<file path="config.mk">
export PLATFORM = ihp-sg13g2
export DESIGN_NAME = seg_execute_muldiv_ctrl_flat
export DESIGN_NICKNAME = d
export VERILOG_FILES = /design/src/rtl/seg_execute_muldiv_ctrl_if.sv /design/src/rtl/seg_execute_muldiv_ctrl.sv /design/src/flat_wrapper.sv
export SDC_FILE = /design/constraint.sdc
export NUM_CORES = 1
export LEC_CHECK = 0
export BUFFER_PORTS_ARGS = -buffer_cell sg13g2_buf_4
export CELL_PAD_IN_SITES_DETAIL_PLACEMENT = 1
export CELL_PAD_IN_SITES_GLOBAL_PLACEMENT = 2
export CORE_MARGIN = 22
export CORE_UTILIZATION = 36
export CTS_CLUSTER_SIZE = 5
export DETAILED_ROUTE_END_ITERATION = 10
export HOLD_SLACK_MARGIN = 0.06
export PLACE_DENSITY_LB_ADDON = 0.12
export SYNTH_ARGS = -nofsm -noshare
export SYNTH_HDL_FRONTEND = slang
export SYNTH_SLANG_ARGS = --single-unit
</file>
<file path="constraint.sdc">
create_clock -name i_clk -period 2.3 [get_ports i_clk]
set_input_delay 0.345 -clock i_clk [delete_from_list [all_inputs] [get_ports i_clk]]
set_output_delay 0.345 -clock i_clk [all_outputs]
set_load 0.05 [all_outputs]
</file>
<file path="src/rtl/seg_execute_muldiv_ctrl_if.sv">
// EX-stage mul/div sequencer bus: issue, operands, HI/LO moves,
// squash, and the stall/result signals returned to the pipeline.
interface seg_execute_muldiv_ctrl_if #(
    parameter int LEN   = 32,
    parameter int NB_OP = 2
);
    logic             i_start;
    logic [NB_OP-1:0] i_op;
    logic [LEN-1:0]   i_data_a;
    logic [LEN-1:0]   i_data_b;
    logic             i_mthi;
    logic             i_mtlo;
    logic             i_flush;
    logic             o_stall;
    logic             o_busy;
    logic             o_done;
    logic [LEN-1:0]   o_hi;
    logic [LEN-1:0]   o_lo;

    modport master (
        output i_start, i_op, i_data_a, i_data_b,
        output i_mthi, i_mtlo, i_flush,
        input  o_stall, o_busy, o_done, o_hi, o_lo
    );

    modport slave (
        input  i_start, i_op, i_data_a, i_data_b,
        input  i_mthi, i_mtlo, i_flush,
        output o_stall, o_busy, o_done, o_hi, o_lo
    );
endinterface

</file>
<file path="src/rtl/seg_execute_muldiv_ctrl.sv">
// Iterative radix-2 MULT/MULTU/DIV/DIVU sequencer owning HI/LO.
// Works on magnitudes, then fixes signs in one extra cycle.
module seg_execute_muldiv_ctrl #(
    parameter int LEN    = 32,
    parameter int NB_CNT = 6,
    parameter int NB_OP  = 2
) (
    input logic i_clk,
    input logic i_rst,
    seg_execute_muldiv_ctrl_if.slave bus
);
    typedef enum logic [1:0] {
        IDLE,
        RUN,
        FIX,
        COMMIT
    } state_t;

    state_t              state;
    logic [NB_CNT-1:0]   cnt;
    logic [2*LEN-1:0]    acc;
    logic [LEN-1:0]      opa;
    logic [LEN-1:0]      opb;
    logic [LEN-1:0]      hi;
    logic [LEN-1:0]      lo;
    logic                sign_a;
    logic                sign_b;
    logic                is_div;
    logic                is_sgn;
    logic                b_zero;

    logic                in_sgn;
    logic                in_neg_a;
    logic                in_neg_b;
    logic [LEN-1:0]      abs_a;
    logic [LEN-1:0]      abs_b;
    logic [LEN:0]        mul_sum;
    logic [2*LEN-1:0]    mul_nxt;
    logic [LEN:0]        div_sh;
    logic [LEN:0]        div_diff;
    logic [2*LEN-1:0]    div_nxt;
    logic [2*LEN-1:0]    prod_fix;
    logic [LEN-1:0]      q_fix;
    logic [LEN-1:0]      r_fix;

    // Operand magnitudes for the issuing instruction
    always_comb begin
        in_sgn   = ~bus.i_op[0];
        in_neg_a = in_sgn & bus.i_data_a[LEN-1];
        in_neg_b = in_sgn & bus.i_data_b[LEN-1];
        abs_a    = in_neg_a ? -bus.i_data_a : bus.i_data_a;
        abs_b    = in_neg_b ? -bus.i_data_b : bus.i_data_b;
    end

    // One shift-add / shift-subtract step plus the final sign fix
    always_comb begin
        mul_sum  = {1'b0, acc[2*LEN-1:LEN]}
                 + (acc[0] ? {1'b0, opa} : '0);
        mul_nxt  = {mul_sum, acc[LEN-1:1]};
        div_sh   = {acc[2*LEN-1:LEN], acc[LEN-1]};
        div_diff = div_sh - {1'b0, opb};
        if (div_sh >= {1'b0, opb}) begin
            div_nxt = {div_diff[LEN-1:0], acc[LEN-2:0], 1'b1};
        end else begin
            div_nxt = {div_sh[LEN-1:0], acc[LEN-2:0], 1'b0};
        end
        prod_fix = (is_sgn & (sign_a ^ sign_b)) ? -acc : acc;
        q_fix    = (is_sgn & (sign_a ^ sign_b))
                 ? -acc[LEN-1:0] : acc[LEN-1:0];
        r_fix    = (is_sgn & sign_a)
                 ? -acc[2*LEN-1:LEN] : acc[2*LEN-1:LEN];
    end

    // Sequencer FSM, datapath and HI/LO registers
    always_ff @(posedge i_clk or negedge i_rst) begin
        if (!i_rst) begin
            state  <= IDLE;
            cnt    <= '0;
            acc    <= '0;
            opa    <= '0;
            opb    <= '0;
            hi     <= '0;
            lo     <= '0;
            sign_a <= 1'b0;
            sign_b <= 1'b0;
            is_div <= 1'b0;
            is_sgn <= 1'b0;
            b_zero <= 1'b0;
        end else begin
            unique case (state)
                IDLE: begin
                    if (bus.i_start && !bus.i_flush) begin
                        opa    <= abs_a;
                        opb    <= abs_b;
                        sign_a <= in_neg_a;
                        sign_b <= in_neg_b;
                        is_div <= bus.i_op[1];
                        is_sgn <= in_sgn;
                        b_zero <= (bus.i_data_b == '0);
                        acc    <= bus.i_op[1]
                                ? {{LEN{1'b0}}, abs_a}
                                : {{LEN{1'b0}}, abs_b};
                        cnt    <= NB_CNT'(LEN);
                        state  <= RUN;
                    end else if (!bus.i_start) begin
                        if (bus.i_mthi) hi <= bus.i_data_a;
                        if (bus.i_mtlo) lo <= bus.i_data_a;
                    end
                end
                RUN: begin
                    if (bus.i_flush) begin
                        state <= IDLE;
                    end else begin
                        acc <= is_div ? div_nxt : mul_nxt;
                        cnt <= cnt - 1'b1;
                        if (cnt == NB_CNT'(1)) state <= FIX;
                    end
                end
                FIX: begin
                    if (bus.i_flush) begin
                        state <= IDLE;
                    end else begin
                        if (is_div) begin
                            hi <= r_fix;
                            lo <= b_zero ? '1 : q_fix;
                        end else begin
                            hi <= prod_fix[2*LEN-1:LEN];
                            lo <= prod_fix[LEN-1:0];
                        end
                        state <= COMMIT;
                    end
                end
                COMMIT: begin
                    state <= IDLE;
                end
            endcase
        end
    end

    // Stall covers the issue cycle through FIX; released in COMMIT
    always_comb begin
        unique case (state)
            IDLE:    bus.o_stall = bus.i_start & i_rst;
            RUN:     bus.o_stall = 1'b1;
            FIX:     bus.o_stall = 1'b1;
            COMMIT:  bus.o_stall = 1'b0;
        endcase
    end

    assign bus.o_busy = (state == RUN) || (state == FIX);
    assign bus.o_done = (state == COMMIT);
    assign bus.o_hi   = hi;
    assign bus.o_lo   = lo;

endmodule

</file>
<file path="src/flat_wrapper.sv">
// flat-port wrapper written by rule: the top's interface ports become plain ports
module seg_execute_muldiv_ctrl_flat 
#(
    parameter int LEN    = 32,
    parameter int NB_CNT = 6,
    parameter int NB_OP  = 2
)
  (i_clk, i_rst, bus_i_start, bus_i_op, bus_i_data_a, bus_i_data_b, bus_i_mthi, bus_i_mtlo, bus_i_flush, bus_o_stall, bus_o_busy, bus_o_done, bus_o_hi, bus_o_lo);
  seg_execute_muldiv_ctrl_if #(.LEN(LEN), .NB_OP(NB_OP)) bus_i ();
  input logic i_clk;
  input logic i_rst;
  input wire logic [$bits(bus_i.i_start)-1:0] bus_i_start;
  input wire logic [$bits(bus_i.i_op)-1:0] bus_i_op;
  input wire logic [$bits(bus_i.i_data_a)-1:0] bus_i_data_a;
  input wire logic [$bits(bus_i.i_data_b)-1:0] bus_i_data_b;
  input wire logic [$bits(bus_i.i_mthi)-1:0] bus_i_mthi;
  input wire logic [$bits(bus_i.i_mtlo)-1:0] bus_i_mtlo;
  input wire logic [$bits(bus_i.i_flush)-1:0] bus_i_flush;
  output wire logic [$bits(bus_i.o_stall)-1:0] bus_o_stall;
  output wire logic [$bits(bus_i.o_busy)-1:0] bus_o_busy;
  output wire logic [$bits(bus_i.o_done)-1:0] bus_o_done;
  output wire logic [$bits(bus_i.o_hi)-1:0] bus_o_hi;
  output wire logic [$bits(bus_i.o_lo)-1:0] bus_o_lo;
  assign bus_i.i_start = bus_i_start;
  assign bus_i.i_op = bus_i_op;
  assign bus_i.i_data_a = bus_i_data_a;
  assign bus_i.i_data_b = bus_i_data_b;
  assign bus_i.i_mthi = bus_i_mthi;
  assign bus_i.i_mtlo = bus_i_mtlo;
  assign bus_i.i_flush = bus_i_flush;
  assign bus_o_stall = bus_i.o_stall;
  assign bus_o_busy = bus_i.o_busy;
  assign bus_o_done = bus_i.o_done;
  assign bus_o_hi = bus_i.o_hi;
  assign bus_o_lo = bus_i.o_lo;
  seg_execute_muldiv_ctrl #(.LEN(LEN), .NB_CNT(NB_CNT), .NB_OP(NB_OP)) u_core (.i_clk(i_clk), .i_rst(i_rst), .bus(bus_i));
endmodule
</file>
<file path="ihp-sg13g2_excerpts/config.mk">
# Excerpt of ihp-sg13g2/config.mk
# A value set with ?= is a default, which the design's own settings replace.
export DONT_USE_CELLS += \
sg13g2_lgcp_1 \
sg13g2_sighold \
sg13g2_slgcp_1 \
sg13g2_dfrbp_2
export IO_PLACER_V ?= Metal2
export IO_PLACER_H ?= Metal3
export CORE_MARGIN ?= 17.5
export PLACE_DENSITY ?= 0.65
export MIN_ROUTING_LAYER    ?= Metal2
export MAX_ROUTING_LAYER    ?= Metal5
</file>
<file path="ihp-sg13g2_excerpts/tech.lef">
# Excerpt of ihp-sg13g2/lef/sg13g2_tech.lef
LAYER Metal1
  TYPE ROUTING ;
  DIRECTION HORIZONTAL ;
  PITCH 0.42 ;
  WIDTH 0.16 ;
END Metal1
LAYER Metal2
  TYPE ROUTING ;
  DIRECTION VERTICAL ;
  PITCH 0.48 ;
  WIDTH 0.20 ;
END Metal2
LAYER Metal3
  TYPE ROUTING ;
  DIRECTION HORIZONTAL ;
  PITCH 0.42 ;
  WIDTH 0.20 ;
END Metal3
LAYER Metal4
  TYPE ROUTING ;
  DIRECTION VERTICAL ;
  PITCH 0.48 ;
  WIDTH 0.20 ;
END Metal4
LAYER Metal5
  TYPE ROUTING ;
  DIRECTION HORIZONTAL ;
  PITCH 0.42 ;
  WIDTH 0.20 ;
END Metal5
# Excerpt of ihp-sg13g2/lef/sg13g2_stdcell.lef
SITE CoreSite
  CLASS CORE ;
  SIZE 0.48 BY 3.78 ;
END CoreSite
</file>
<file path="ihp-sg13g2_excerpts/setRC.tcl">
# Excerpt of ihp-sg13g2/setRC.tcl
# kohm/um and pF/um, for estimates until the routed wires are extracted.
set_layer_rc -layer Metal2 -resistance 2.53519E-03 -capacitance 1.69121E-04
set_layer_rc -layer Metal3 -resistance 1.54329E-03 -capacitance 1.82832E-04
set_layer_rc -layer Metal4 -resistance 6.31424E-04 -capacitance 1.66454E-04
set_layer_rc -layer Metal5 -resistance 6.84051E-04 -capacitance 8.57431E-05
set_wire_rc -signal -resistance 2.07259E-03 -capacitance 1.73072E-04
set_wire_rc -clock -resistance 2.48603E-03 -capacitance 1.44812E-04
</file>
<file path="ihp-sg13g2_excerpts/cells.lib">
/* Excerpt of the cell library that the flow read, with its values unchanged. It holds, for a
   selection of cell families, the type with the most instances after synthesis of the first run.
   Some cells of the worst setup path after layout of the first run are included. Some of that
   path's arcs have their delay table, in full. Of an arc's conditions, only those that set its
   delay on the path are kept. Further tables are examples, with their first few index points only.
   Other cells, attributes and tables are omitted. */
/* ihp-sg13g2/lib/sg13g2_stdcell_typ_1p20V_25C.lib */
library (sg13g2_stdcell_typ_1p20V_25C) {
  delay_model : table_lookup;
  capacitive_load_unit (1,pf);
  leakage_power_unit : "1pW";
  time_unit : "1ns";
  voltage_unit : "1V";
  nom_temperature : 25;
  nom_voltage : 1.2;
  operating_conditions (sg13g2_stdcell_typ_1p20V_25C) {
    process : 1;
    temperature : 25;
    voltage : 1.2;
  }
  lu_table_template (TIMING_DELAY_7x7ds1) {
    variable_1 : input_net_transition;
    variable_2 : total_output_net_capacitance;
  }
  power_lut_template (passive_POWER_7x1ds1) {
    variable_1 : input_transition_time;
  }
  cell (sg13g2_a22oi_1) {
    area : 10.8486;
    pin (Y) {
      direction : "output";
      function : "!((A1*A2)+(B1*B2))";
      timing () {
        related_pin : "B2";
        timing_sense : negative_unate;
        timing_type : combinational;
        when : "(A1 * !A2)";
        cell_rise (TIMING_DELAY_7x7ds1) {
          index_1 ("0.0186, 0.0966, 0.174, 0.3294, 0.6408, 1.263, 2.5074");
          index_2 ("0.001, 0.0234, 0.039, 0.0648, 0.108, 0.18, 0.3");
          values ( \
            "0.0488768, 0.181292, 0.271338, 0.41983, 0.66821, 1.08206, 1.77091", \
            "0.0767183, 0.216653, 0.307048, 0.455959, 0.704842, 1.11851, 1.80894", \
            "0.0944001, 0.250369, 0.341671, 0.49049, 0.739276, 1.15394, 1.84245", \
            "0.118289, 0.310258, 0.410019, 0.563008, 0.81227, 1.22599, 1.91567", \
            "0.150558, 0.4019, 0.523683, 0.69707, 0.958837, 1.37604, 2.06512", \
            "0.191179, 0.527392, 0.684325, 0.902302, 1.20882, 1.66016, 2.35871", \
            "0.240286, 0.68933, 0.902984, 1.18863, 1.58235, 2.12844, 2.91052" \
          );
        }
      }
    }
    pin (A1) {
      direction : "input";
      capacitance : 0.00310361;
    }
    pin (A2) {
      direction : "input";
      capacitance : 0.00309569;
    }
    pin (B1) {
      direction : "input";
      capacitance : 0.00303787;
    }
    pin (B2) {
      direction : "input";
      capacitance : 0.00301539;
    }
  }
  cell (sg13g2_buf_1) {
    area : 7.2576;
    cell_leakage_power : 110.317;
    pin (X) {
      direction : "output";
      function : "A";
    }
    pin (A) {
      direction : "input";
      capacitance : 0.00226339;
    }
  }
  cell (sg13g2_dfrbpq_1) {
    area : 48.9888;
    cell_leakage_power : 510.516;
    pin (Q) {
      direction : "output";
      function : "IQ";
    }
    pin (CLK) {
      direction : "input";
      capacitance : 0.00276968;
      internal_power () {
        rise_power (passive_POWER_7x1ds1) {
          index_1 ("0.0186, 0.0966, 0.174");
          values ( \
            "0.0110468, 0.0106605, 0.0106869" \
          );
        }
      }
    }
    pin (D) {
      direction : "input";
      capacitance : 0.00141962;
    }
    pin (RESET_B) {
      direction : "input";
      capacitance : 0.00508666;
    }
    ff (IQ,IQN) {
      clear : "RESET_B'";
      clocked_on : "CLK";
      next_state : "D";
    }
  }
  cell (sg13g2_nand2_1) {
    area : 7.2576;
    cell_leakage_power : 81.2456;
    pin (Y) {
      direction : "output";
      function : "!(A*B)";
    }
    pin (A) {
      direction : "input";
      capacitance : 0.00288593;
    }
    pin (B) {
      direction : "input";
      capacitance : 0.00297812;
    }
  }
  cell (sg13g2_nor2_1) {
    area : 7.2576;
    cell_leakage_power : 82.9235;
    pin (Y) {
      direction : "output";
      function : "!(A+B)";
    }
    pin (A) {
      direction : "input";
      capacitance : 0.00304068;
    }
    pin (B) {
      direction : "input";
      capacitance : 0.00291906;
    }
  }
  cell (sg13g2_o21ai_1) {
    area : 9.072;
    cell_leakage_power : 126.64;
    pin (Y) {
      direction : "output";
      function : "!((A1+A2)*B1)";
      timing () {
        related_pin : "B1";
        timing_sense : negative_unate;
        timing_type : combinational;
        when : "(!A1 * A2)";
        cell_rise (TIMING_DELAY_7x7ds1) {
          index_1 ("0.0186, 0.0966, 0.174, 0.3294, 0.6408, 1.263, 2.5074");
          index_2 ("0.001, 0.0234, 0.039, 0.0648, 0.108, 0.18, 0.3");
          values ( \
            "0.0262113, 0.103863, 0.156151, 0.242507, 0.386914, 0.627693, 1.0289", \
            "0.049992, 0.147256, 0.200681, 0.287231, 0.43188, 0.672791, 1.0747", \
            "0.0625123, 0.18345, 0.241251, 0.329751, 0.474512, 0.715363, 1.11694", \
            "0.0802571, 0.241576, 0.311932, 0.411152, 0.56194, 0.803997, 1.20556", \
            "0.103777, 0.328262, 0.421662, 0.547293, 0.722422, 0.979961, 1.38616", \
            "0.13537, 0.446501, 0.576663, 0.744918, 0.972709, 1.28196, 1.72688", \
            "0.176977, 0.604649, 0.788552, 1.02673, 1.33513, 1.7471, 2.29607" \
          );
        }
      }
    }
    pin (A1) {
      direction : "input";
      capacitance : 0.00337155;
    }
    pin (A2) {
      direction : "input";
      capacitance : 0.0033406;
    }
    pin (B1) {
      direction : "input";
      capacitance : 0.00320963;
    }
  }
  cell (sg13g2_xnor2_1) {
    area : 14.5152;
    pin (Y) {
      direction : "output";
      function : "!(A^B)";
      timing () {
        related_pin : "A";
        timing_sense : positive_unate;
        timing_type : combinational;
        when : "B";
        cell_fall (TIMING_DELAY_7x7ds1) {
          index_1 ("0.0186, 0.0966, 0.174, 0.3294, 0.6408, 1.263, 2.5074");
          index_2 ("0.001, 0.0234, 0.039, 0.0648, 0.108, 0.18, 0.3");
          values ( \
            "0.071193, 0.16795, 0.232227, 0.338121, 0.51493, 0.809684, 1.30039", \
            "0.106734, 0.203694, 0.26812, 0.374088, 0.551458, 0.84564, 1.33683", \
            "0.130174, 0.227612, 0.291968, 0.397946, 0.575111, 0.869976, 1.36067", \
            "0.163839, 0.262362, 0.326809, 0.43271, 0.609731, 0.904456, 1.39557", \
            "0.210486, 0.31224, 0.376005, 0.482153, 0.658833, 0.953468, 1.44452", \
            "0.269102, 0.378545, 0.442499, 0.54727, 0.723865, 1.01858, 1.50942", \
            "0.341313, 0.465667, 0.529794, 0.635591, 0.811128, 1.10565, 1.59615" \
          );
        }
      }
    }
    pin (A) {
      direction : "input";
      capacitance : 0.00562179;
    }
    pin (B) {
      direction : "input";
      capacitance : 0.00508831;
    }
  }
}
</file>
# [The excerpt's cells in the synthesized netlist of the first run]
[synth_cell_usage] lib_cell="nand2_1" count=262 total_area_um2=1901.5
[synth_cell_usage] lib_cell="o21ai_1" count=254 total_area_um2=2304.3
[synth_cell_usage] lib_cell="buf_1" count=253 total_area_um2=1836.2
[synth_cell_usage] lib_cell="dfrbpq_1" count=205 total_area_um2=10042.7
[synth_cell_usage] lib_cell="nor2_1" count=189 total_area_um2=1371.7
[synth_cell_usage] lib_cell="xnor2_1" count=176 total_area_um2=2554.7
[synth_cell_usage] lib_cell="a22oi_1" count=75 total_area_um2=813.6
[synth_cell_usage] lib_cell="other types (29)" count=1002 total_area_um2=10882.8
[synth_cell_usage] lib_cell="all cells" count=2416 total_area_um2=31707.4

# [Worst setup path after layout of the first run, arc by arc]
# Loads are pin plus wire capacitance. Wire resistance can move a delay away from a plain table lookup.
[layout_path_start] path_type="reg2reg" launch_clock_arrival_ns=0.2775
[layout_path_arcs] lib_cell="dfrbpq_2" arc="CLK->Q" edges="rise->rise" input_wire_delay_ns=0.0000 input_transition_ns=0.0216 fanout=2 output_load_pF=0.0143 arc_delay_ns=0.1897
[layout_path_arcs] lib_cell="buf_8" arc="A->X" edges="rise->rise" input_wire_delay_ns=0.0001 input_transition_ns=0.0423 fanout=5 output_load_pF=0.0723 arc_delay_ns=0.0935
[layout_path_arcs] lib_cell="buf_16" arc="A->X" edges="rise->rise" input_wire_delay_ns=0.0043 input_transition_ns=0.0490 fanout=3 output_load_pF=0.0166 arc_delay_ns=0.0737
[layout_path_arcs] lib_cell="and2_2" arc="A->X" edges="rise->rise" input_wire_delay_ns=0.0001 input_transition_ns=0.0196 fanout=3 output_load_pF=0.0184 arc_delay_ns=0.1120
[layout_path_arcs] lib_cell="buf_1" arc="A->X" edges="rise->rise" input_wire_delay_ns=0.0002 input_transition_ns=0.0543 fanout=1 output_load_pF=0.0052 arc_delay_ns=0.0773
[layout_path_arcs] lib_cell="buf_1" arc="A->X" edges="rise->rise" input_wire_delay_ns=0.0001 input_transition_ns=0.0317 fanout=1 output_load_pF=0.0056 arc_delay_ns=0.0689
[layout_path_arcs] lib_cell="buf_1" arc="A->X" edges="rise->rise" input_wire_delay_ns=0.0001 input_transition_ns=0.0325 fanout=1 output_load_pF=0.0063 arc_delay_ns=0.0712
[layout_path_arcs] lib_cell="buf_1" arc="A->X" edges="rise->rise" input_wire_delay_ns=0.0001 input_transition_ns=0.0350 fanout=1 output_load_pF=0.0068 arc_delay_ns=0.0737
[layout_path_arcs] lib_cell="buf_1" arc="A->X" edges="rise->rise" input_wire_delay_ns=0.0001 input_transition_ns=0.0370 fanout=1 output_load_pF=0.0039 arc_delay_ns=0.0661
[layout_path_arcs] lib_cell="buf_1" arc="A->X" edges="rise->rise" input_wire_delay_ns=0.0000 input_transition_ns=0.0263 fanout=1 output_load_pF=0.0052 arc_delay_ns=0.0652
[layout_path_arcs] lib_cell="buf_1" arc="A->X" edges="rise->rise" input_wire_delay_ns=0.0001 input_transition_ns=0.0306 fanout=1 output_load_pF=0.0047 arc_delay_ns=0.0657
[layout_path_arcs] lib_cell="buf_1" arc="A->X" edges="rise->rise" input_wire_delay_ns=0.0000 input_transition_ns=0.0289 fanout=1 output_load_pF=0.0086 arc_delay_ns=0.0762
[layout_path_arcs] lib_cell="[7 not listed]"
[layout_path_arcs] lib_cell="buf_1" arc="A->X" edges="rise->rise" input_wire_delay_ns=0.0000 input_transition_ns=0.0247 fanout=1 output_load_pF=0.0038 arc_delay_ns=0.0605
[layout_path_arcs] lib_cell="buf_1" arc="A->X" edges="rise->rise" input_wire_delay_ns=0.0000 input_transition_ns=0.0254 fanout=1 output_load_pF=0.0046 arc_delay_ns=0.0632
[layout_path_arcs] lib_cell="buf_1" arc="A->X" edges="rise->rise" input_wire_delay_ns=0.0000 input_transition_ns=0.0284 fanout=1 output_load_pF=0.0088 arc_delay_ns=0.0766
[layout_path_arcs] lib_cell="buf_1" arc="A->X" edges="rise->rise" input_wire_delay_ns=0.0002 input_transition_ns=0.0445 fanout=1 output_load_pF=0.0091 arc_delay_ns=0.0845
[layout_path_arcs] lib_cell="buf_1" arc="A->X" edges="rise->rise" input_wire_delay_ns=0.0002 input_transition_ns=0.0462 fanout=1 output_load_pF=0.0080 arc_delay_ns=0.0819
[layout_path_arcs] lib_cell="buf_1" arc="A->X" edges="rise->rise" input_wire_delay_ns=0.0001 input_transition_ns=0.0418 fanout=1 output_load_pF=0.0059 arc_delay_ns=0.0739
[layout_path_arcs] lib_cell="o21ai_1" arc="A1->Y" edges="rise->fall" input_wire_delay_ns=0.0001 input_transition_ns=0.0337 fanout=1 output_load_pF=0.0049 arc_delay_ns=0.0682
[layout_path_arcs] lib_cell="o21ai_1" arc="B1->Y" edges="fall->rise" input_wire_delay_ns=0.0000 input_transition_ns=0.0764 fanout=1 output_load_pF=0.0079 arc_delay_ns=0.0721
[layout_path_arcs] lib_cell="a21oi_2" arc="A1->Y" edges="rise->fall" input_wire_delay_ns=0.0001 input_transition_ns=0.1271 fanout=1 output_load_pF=0.0091 arc_delay_ns=0.0914
[layout_path_arcs] lib_cell="xnor2_1" arc="A->Y" edges="fall->fall" input_wire_delay_ns=0.0001 input_transition_ns=0.0620 fanout=1 output_load_pF=0.0106 arc_delay_ns=0.1325
[layout_path_arcs] lib_cell="a22oi_1" arc="B2->Y" edges="fall->rise" input_wire_delay_ns=0.0002 input_transition_ns=0.0816 fanout=1 output_load_pF=0.0070 arc_delay_ns=0.1088
[layout_path_arcs] lib_cell="o21ai_1" arc="B1->Y" edges="rise->fall" input_wire_delay_ns=0.0001 input_transition_ns=0.1023 fanout=1 output_load_pF=0.0022 arc_delay_ns=0.0581
[layout_path_end] arrival_time_ns=2.7866 required_ns=2.4570 path_slack_ns=-0.3296

==> flow_summary.toml, run 1 <==
[floorplan]
core-area_sq_um = 87460
die_w_um = 340.8
dieArea_sq_um = 116100
core.rowCount = 78
die_h_um = 340.8
initial_core_util = 0.3626
io_pins = 139
nWellTaps = 0

[layout]
finalInstanceArea_sq_um = 39420
insertedDiodeCount = 0
drive_above_1_share = 0.1469
stdcell_count = 2934
fin_nets = 2997
synthToLayoutAreaGrowth_pct = 24.32
nFillCells = 6372

[sta]
min_period_ns = 2.630
hold_slack_ns = 0.2261
hold_viol = 0
max_slew_margin = 0.8382
setup_slack_ns = -0.3296
finClkSkew_ns = 0.01310
maxSlewViolCount = 0
setup_viol = 49
drv_fanout = 0
finalCritPeriodShare = 1.143
rsz0062_at_grt = "true"
tightest_slew_ns = 0.4057
timing.fmax_mhz = 380.3

[synthesis]
synth_top_cells_by_count = "nand2_1, o21ai_1, buf_1"
synth_top_cell_area_share = 0.3167
synthesis.instances = 2416
synth.avg_cell_area_sq_um = 13.13
ys_seq_elements = 205
syn_nets = 2488
netlist-cell-type-count = 36
seq_area_frac_synth = 0.3167
netlist_area_sq_um = 31710
synth_most_common_cell = "nand2_1"
yosys.area.top_type = "dfrbpq_1"
ys_top_cells_by_area = "dfrbpq_1, xnor2_1, o21ai_1"
ys.flop_type = "dfrbpq_1"
ys_warn_count = 1

[place]
pre_cts_ws_ns = -0.4168
dp_hpwl_um = 86540
port_buffers = 138
dp.cells = 2772
dpl_cell_area_sq_um = 35150
routabilityCongestion = 0.5157

[detailed_routing]
drt_iter0_markers = 1064
vias = 18760
first_pass_iters = 5
wl_per_cell_um = 36.03
route.detailed.drc = 0
ant_nets = 0
via_per_inst = 6.393
wirelength_um = 105700

[cts]
cts_buffers = 50
cts_max_path_buffers = 3
cts.sinks = 205
clock_latency_ns = 0.29
htree_num_levels = 3
cts_tree = "built"
postCtsHoldBufs = 0
cts_root_buf = "buf_16"
clkTransAtPathRegs_ns = 0.02

[worst_setup_path]
cpPeakStageDelay_ns = 0.19
worst_ep_arrival_time_ns = 2.79
cp_max_fo = 5
cp_common_cell = "buf_1"
cpLargestDelayFamily = "buffers and inverters"
crit_type = "reg -> reg"
worst-path-stages = 30
reg2regPathDepth = 30
cp-start-kind = "register"
cp.required_ns = 2.46
crit_path_end_kind = "register"
cp_num_buf_inv = 23
cp_slowest_cell = "dfrbpq_2"

[hold_path]
worstHoldPathType = "in -> reg"
whs_path_depth = 2

[pwr]
p_leak_nw = 2961
power_density_nw_per_um2 = 505.5
vdd.ir_drop.worst_mv = 15.68
finalPower_w = 0.01993

[global_routing]
grt_usage = 0.1161
overflow = 0
grt_pass1_wl_um = 153000
grt_max_degree = 9
antenna_found_initial = 0
grt_pass1_vias = 19410

[flow_run]
drv_cap = 0

[run_status]
violations = "setup timing"
status = "finished with violations"
[layout by cell type (no fill, tap or decap), drive strengths merged]
cell type | netlist | final
xor2 | 55 | 55
nand3b | 11 | 11
nor2 | 189 | 189
nand4 | 16 | 16
nand3 | 54 | 54
nor4 | 49 | 49
nand2b | 60 | 60
a21oi | 209 | 209
or4 | 6 | 6
nand2 | 263 | 263
dfrbpq | 205 | 205
mux2 | 64 | 64
and3 | 10 | 10
nor3 | 66 | 66
a21o | 46 | 46
or3 | 9 | 9
and2 | 44 | 44
xnor2 | 176 | 176
buf | 326 | 844
or2 | 30 | 30
inv | 107 | 107
nor2b | 42 | 42
o21ai | 254 | 254
a22oi | 75 | 75
and4 | 5 | 5
a221oi | 45 | 45
[registers in the layout (all words and copies together), names as in the netlist, 2 cells and up]
name             count
u_core.acc          64
u_core.bus.o_hi     32
u_core.opa          32
u_core.cnt           6
u_core.bus.o_lo     32
u_core.state         2
u_core.opb          32
[path summary, 6_finish.rpt]
| path | start | end | slack (ns) |
|---|---|---|---|
| worst min-delay path | bus_i_flush | u_core.state[1] | 0.23 |
| worst max-delay path | u_core.acc[0] | u_core.acc[43] | -0.33 |
| max in group asynchronous | i_rst | u_core.opb[8] | 1.18 |
| worst max register to register | u_core.acc[0] | u_core.acc[43] | -0.33 |
| min in group asynchronous | i_rst | u_core.bus.o_lo[22] | 0.31 |
| worst min register to register | u_core.bus.o_hi[5] | u_core.bus.o_hi[5] | 0.29 |
[layer usage]
metal   vias to the layer above  global-route usage  wire (um)  share of wire
Metal1                     9316                   -          -              -
Metal2                     8993              0.2777      53840           0.51
Metal3                      439              0.1922      48380           0.46
Metal4                        8            0.003106       3460          0.033
Metal5                        -                   0         29        0.00027
[kinds of logic after synthesis]
group,Yosys count,synth area share
xor gates and xnor gates,231,0.1057
and+or+nand+nor,854,0.2328
AOI/OAI and AO/OA,629,0.2008
buffers and inverters,433,0.1074
muxes,64,0.03662
DFF,205,0.3167
[power breakdown]
group | internal [W] | switching [W]
registers | 0.00599 | 0.000668
clock network | 0.00361 | 0.00151
logic | 0.00342 | 0.00473
total | 0.0130 | 0.00690
[metrics by stage]
stage | setup TNS, ns | util
detailed placement | -10.23 | 0.4019
floorplan | -0.004058 | -
global route | -14.04 | 0.4508
CTS | -3.055 | 0.4426
global placement | -8.098 | 0.4019
finish | -4.823 | 0.4508
[worst reg2reg max path: cells and delay by family (launching register included)]
kind | cells | stage delay (ns)
buf+inv | 23 | 1.67
compound gates | 5 | 0.40
flops | 1 | 0.19
xor+xnor | 1 | 0.13
simple gates | 1 | 0.11
[area by class of cell]
type	count	area [sq um]	area share
multi-input cells	1778	18740	0.4754
flip-flops and latches	205	10060	0.2551
repair buffers	783	7421	0.1882
clock buffers	61	2615	0.06632
inverters	107	587.9	0.01491
[timing repair]
action,CTS,global route
endpoints found under the setup margin,48,67
gates cloned,0,0
setup buffers,58,58
pin swaps,66,74
hold endpoints to repair,0,0
gates resized for setup,100,60
(Power assumes the default switching activity.)
==> inputs of run 2 (changes only) <==
BUFFER_PORTS_ARGS = unset   (was -buffer_cell sg13g2_buf_4)
CORE_UTILIZATION = 37   (was 36)
DONT_BUFFER_PORTS = 1   (was unset)
==> run 2 against run 1 <==
Net effect: the run still ends with setup timing unresolved; total power fell by 4.3%; first-iteration DRC count fell by 4.5%; worst setup slack improved by 0.11 ns; largest cell class unchanged.
==> flow_summary.toml, run 2 (synthesized netlist as in run 1, its figures left out) <==
[detailed_routing]
vias = 17630
wirelength_um = 102000
topRoutingLayerUsed = "Metal5"
route.detailed.drc = 0
wl_per_cell_um = 38.36
first_pass_iters = 5
metal2_length_um = 51150
metal4_length_um = 2818
via_per_inst = 6.630
routed-wl-metal3_um = 47990
drt_iter0_markers = 1016
ant_nets = 0

[global_routing]
grt_usage = 0.1162
grt_pass1_vias = 18310
grt_max_degree = 207
overflow = 0
antenna_found_initial = 0
grt_pass1_wl_um = 147100

[floorplan]
die_h_um = 336.8
initial_core_util = 0.3727
die_w_um = 336.8
core.rowCount = 77
nWellTaps = 0
core-area_sq_um = 85080
io_pins = 139
dieArea_sq_um = 113400

[worst_setup_path]
reg2regPathDepth = 19
cp_max_fo = 8
crit_path_end_kind = "register"
crit_type = "reg -> reg"
critPathLaunch = "u_core.opb[0]"
worst_ep_arrival_time_ns = 2.67
cp.required_ns = 2.45
r2r_setup_slack_ns = -0.22
rr_endpoint = "u_core.acc[42]"
cpLargestDelayFamily = "compound AO/OA/AOI/OAI gates"
crit_path_cell_trace = "nor2b_2 -> a221oi_1 -> buf_2 -> o21ai_1 -> and4_1 -> nor4_2 -> buf_8 -> or3_1 -> a221oi_1 -> buf_8 -> or4_1 -> a22oi_1 -> o21ai_1 -> buf_8 -> buf_16 -> buf_8 -> a21oi_2 -> xnor2_1 -> o21ai_1"
r2r_start = "u_core.opb[0]"
cpPeakStageDelay_ns = 0.20
cp-start-kind = "register"
cp_slowest_cell = "and4_1"
cp_num_buf_inv = 6
cp_common_cell = "buf_8"

[layout]
largest_reg_flops = 64
layout_commonest_cell = "buf_1"
drive_above_1_share = 0.07935
insertedDiodeCount = 0
synthToLayoutAreaGrowth_pct = 13.76
layout_common_cells = "buf_1, nand2_1, o21ai_1"
fin_util = 0.4240
fin_nets = 2722
largest-register = "u_core.acc"

[run_status]
violations = "setup timing"
status = "finished with violations"

[sta]
tightest_slew_ns = 0.5366
setup_slack_ns = -0.2167
drv_fanout = 0
hold_viol = 0
finalCritPeriodShare = 1.094
rsz0062_at_grt = "true"
maxSlewViolCount = 0
hold_slack_ns = 0.1512
timing.fmax_mhz = 397.3
setup_viol = 46
max_slew_margin = 0.7860
min_period_ns = 2.517
finClkSkew_ns = 0.01918

[cts]
cts_tree = "built"
clkTransAtPathRegs_ns = 0.02
clock_latency_ns = 0.29
htree_num_levels = 3
cts.sinks = 205
cts_root_buf = "buf_16"
cts_buffers = 50
cts_max_path_buffers = 3

[pwr]
power_density_nw_per_um2 = 528.7
vdd.ir_drop.worst_mv = 10.58
p_leak_nw = 3016

[hold_path]
hold_end = "u_core.is_sgn"
min_from = "bus_i_op[0]"
whs_path_depth = 1
worstHoldPathType = "in -> reg"

[place]
routabilityCongestion = 0.5131
port_buffers = 0
dp_hpwl_um = 82920
pre_cts_ws_ns = -0.3187

[flow_run]
drv_cap = 0
## run 2: final cells by class
type / instances / area (sq um)
Fill cell: 6172 / 49010
Clock buffer: 61 / 2615
Sequential cell: 205 / 10050
Timing Repair Buffer: 508 / 4351
Multi-Input combinational cell: 1778 / 18460
Inverter: 107 / 595.1
## run 2: per-stage QoR
| stage | instances | cell area [sq um] | TNS (ns) | power [W] |
|---|---|---|---|---|
| 4_1_cts | 2648 | 35940 | -5.007 | 0.01897 |
| 3_3_place_gp | 2564 | 32720 | -6.577 | 0.01329 |
| 3_5_place_dp | 2564 | 32720 | -11.22 | 0.01342 |
| 5_1_grt | 2659 | 36070 | -17.65 | 0.01998 |
| 6_report | 2659 | 36070 | -5.865 | 0.01907 |
| 2_1_floorplan | 2416 | 31710 | -0.004058 | 0.01134 |
## run 2: worst max-delay path by stage
stage                                to  slack (ns)  cells past startpoint
global route             u_core.acc[38]       -0.45                     20
finish                   u_core.acc[42]       -0.22                     19
floorplan                u_core.acc[61]      -0.004                     19
CTS                      u_core.acc[42]       -0.19                     19
detailed placement  u_core.bus.o_hi[28]       -0.32                     14
global placement    u_core.bus.o_hi[28]       -0.28                     14
## run 2: timing repair
| item | CTS | global route |
|---|---|---|
| gates cloned | 0 | 0 |
| pin swaps | 42 | 10 |
| resized for setup | 65 | 5 |
| hold buffers | 0 | 1 |
| setup buffers | 25 | 11 |
| hold endpoints to repair | 0 | 2 |
| endpoints found under the setup margin | 57 | 63 |
## run 2: worst register-to-register path: stages (launching register included)
cell	delay, ns
dfrbpq_1	0.18
nor2b_2	0.13
a221oi_1	0.09
buf_2	0.10
o21ai_1	0.13
and4_1	0.20
nor4_2	0.05
buf_8	0.09
or3_1	0.16
a221oi_1	0.20
buf_8	0.13
or4_1	0.10
a22oi_1	0.10
o21ai_1	0.17
buf_8	0.15
buf_16	0.11
buf_8	0.07
a21oi_2	0.05
xnor2_1	0.09
o21ai_1	0.09
## run 2: metal layers
layer / vias up / GRT usage
Metal1: 8763 / -
Metal2: 8514 / 0.2712
Metal5: - / 0
Metal4: 2 / 0.003169
Metal3: 349 / 0.1977
## run 2: power breakdown
part | internal (W) | switching (W)
logic | 0.00291 | 0.00391
clock network | 0.00361 | 0.00153
registers | 0.00599 | 0.00110
total | 0.0125 | 0.00655
==> inputs of run 3 (changes only) <==
REMOVE_ABC_BUFFERS = 1   (was unset)
==> run 3 against run 2 <==
Net effect: the run still ends with setup timing unresolved; design area is 0.73% higher; non-clock buffer count is 26 higher; worst hold slack worse by 0.0083 ns; clock power hardly changed; worst setup slack better by 0.032 ns; fmax is 1.3% higher.
==> flow_summary.toml, run 3 (synthesized netlist as in run 1, its figures left out) <==
[floorplan]
die_w_um = 336.8
initial_core_util = 0.3727
core.rowCount = 77
nWellTaps = 0
core-area_sq_um = 85080
die_h_um = 336.8
io_pins = 139
dieArea_sq_um = 113400

[layout]
layout_common_cells = "buf_1, nand2_1, o21ai_1"
largest_reg_flops = 64
drive_above_1_share = 0.09138
layout_commonest_cell = "buf_1"
synthToLayoutAreaGrowth_pct = 14.58
nFillCells = 6141
fin_nets = 2748
insertedDiodeCount = 0
largest-register = "u_core.acc"

[cts]
cts_max_path_buffers = 3
cts_root_buf = "buf_16"
cts_buffers = 50
clock_latency_ns = 0.29
clkTransAtPathRegs_ns = 0.02
cts.sinks = 205
cts_tree = "built"
htree_num_levels = 3

[worst_setup_path]
crit_path_end_kind = "register"
cp-start-kind = "register"
worst_ep_arrival_time_ns = 2.63
cp_slowest_cell = "a221oi_1"
cp.required_ns = 2.45
crit_type = "reg -> reg"
crit_path_cell_trace = "inv_1 -> a221oi_1 -> or3_1 -> and4_1 -> nor4_2 -> buf_2 -> or3_1 -> a221oi_1 -> buf_2 -> or4_1 -> a22oi_1 -> o21ai_1 -> buf_8 -> buf_16 -> buf_8 -> a21oi_2 -> xnor2_1 -> o21ai_1"
cpPeakStageDelay_ns = 0.22
cp_max_fo = 8

[detailed_routing]
route.detailed.drc = 0
wl_per_cell_um = 37.80
drt_iter0_markers = 1094
wirelength_um = 101300
via_per_inst = 6.595
vias = 17680
first_pass_iters = 5
ant_nets = 0

[sta]
maxSlewViolCount = 0
tns_ns = -4.572
timing.fmax_mhz = 402.5
max_slew_margin = 0.7862
setup_viol = 33
rsz0062_at_grt = "true"
drv_fanout = 0
finClkSkew_ns = 0.008689
setup_slack_ns = -0.1843
min_period_ns = 2.484
finalCritPeriodShare = 1.080
hold_viol = 0
tightest_slew_ns = 0.5362

[pwr]
finalPower_w = 0.01905
power_density_nw_per_um2 = 524.3
vdd.ir_drop.worst_mv = 14.77
p_leak_nw = 3007

[global_routing]
grt_max_degree = 207
overflow = 0
grt_pass1_vias = 18530
grt_usage = 0.1157
grt_pass1_wl_um = 146300
antenna_found_initial = 0

[hold_path]
worstHoldPathType = "in -> reg"

[place]
dp_hpwl_um = 82680
routabilityCongestion = 0.5249
port_buffers = 0

[run_status]
status = "finished with violations"
violations = "setup timing"

[flow_run]
drv_cap = 0
-- run 3: changes by cell type in the layout (fill, tap and decap cells not counted), sizes merged --
cell	before	now
buf	568	590
-- run 3: report_power, final --
| group | total (W) | switching (W) | internal, W |
|---|---|---|---|
| Clock | 0.00512 | 0.00152 | 0.00359 |
| Combinational | 0.00683 | 0.00390 | 0.00293 |
| Sequential | 0.00710 | 0.00111 | 0.00599 |
-- run 3: final timing paths --
check / startpoint / to / slack, ns / cells after the start
max: u_core.opb[9] / u_core.acc[40] / -0.18 / 18
min: bus_i_op[0] / u_core.is_sgn / 0.14 / 1
max reg2reg: u_core.opb[9] / u_core.acc[40] / -0.18 / 18
min reg2reg: u_core.opb[31] / u_core.opb[31] / 0.29 / 2
max in group asynchronous: i_rst / u_core.opb[12] / 1.94 / 0
min in group asynchronous: i_rst / u_core.cnt[4] / 0.18 / 0
-- run 3: repair_timing --
item                                    4_1_cts  5_1_grt
pin swaps                                    34       28
hold buffers                                  1        0
endpoints found under the setup margin       38       50
setup buffers                                12       14
resized for setup                            65       36
hold endpoints to repair                      2        0
-- run 3: cell type report --
cell class | count | area [sq um] | area share
Clock buffer | 57 | 2586 | 0.07116
Inverter | 107 | 587.9 | 0.01618
Multi-Input combinational cell | 1778 | 18580 | 0.5114
Sequential cell | 205 | 10060 | 0.2767
Timing Repair Buffer | 534 | 4523 | 0.1245
-- run 3: routing by layer --
metal   global-route usage  wire [um]  part of all wire
Metal3              0.2024      49140              0.48
Metal5                   0          4          0.000039
Metal2              0.2628      49380              0.49
Metal4            0.003584       2803             0.028
-- run 3: stage by stage --
step	cell area [sq um]	worst slack, ns	util	cells	hold slack, ns
6_report	36340	-0.1843	0.4271	2681	0.1429
5_1_grt	36340	-0.3330	0.4271	2681	0.08995
4_1_cts	36060	-0.1226	0.4238	2669	0.08772
3_5_place_dp	32930	-0.3686	0.3871	2601	0.2887
3_3_place_gp	32930	-0.3433	0.3871	2601	0.2744
2_1_floorplan	28890	-2.322	-	2090	0.2625
-- run 3: worst max-delay path, delay by kind of cell, from the launching register on --
kind | cells | cell delay (ns)
AND/OR/NAND/NOR | 5 | 0.64
flip-flops | 1 | 0.20
XOR/XNOR | 1 | 0.11
buffers and inverters | 6 | 0.64
AO/OA/AOI/OAI | 6 | 0.77
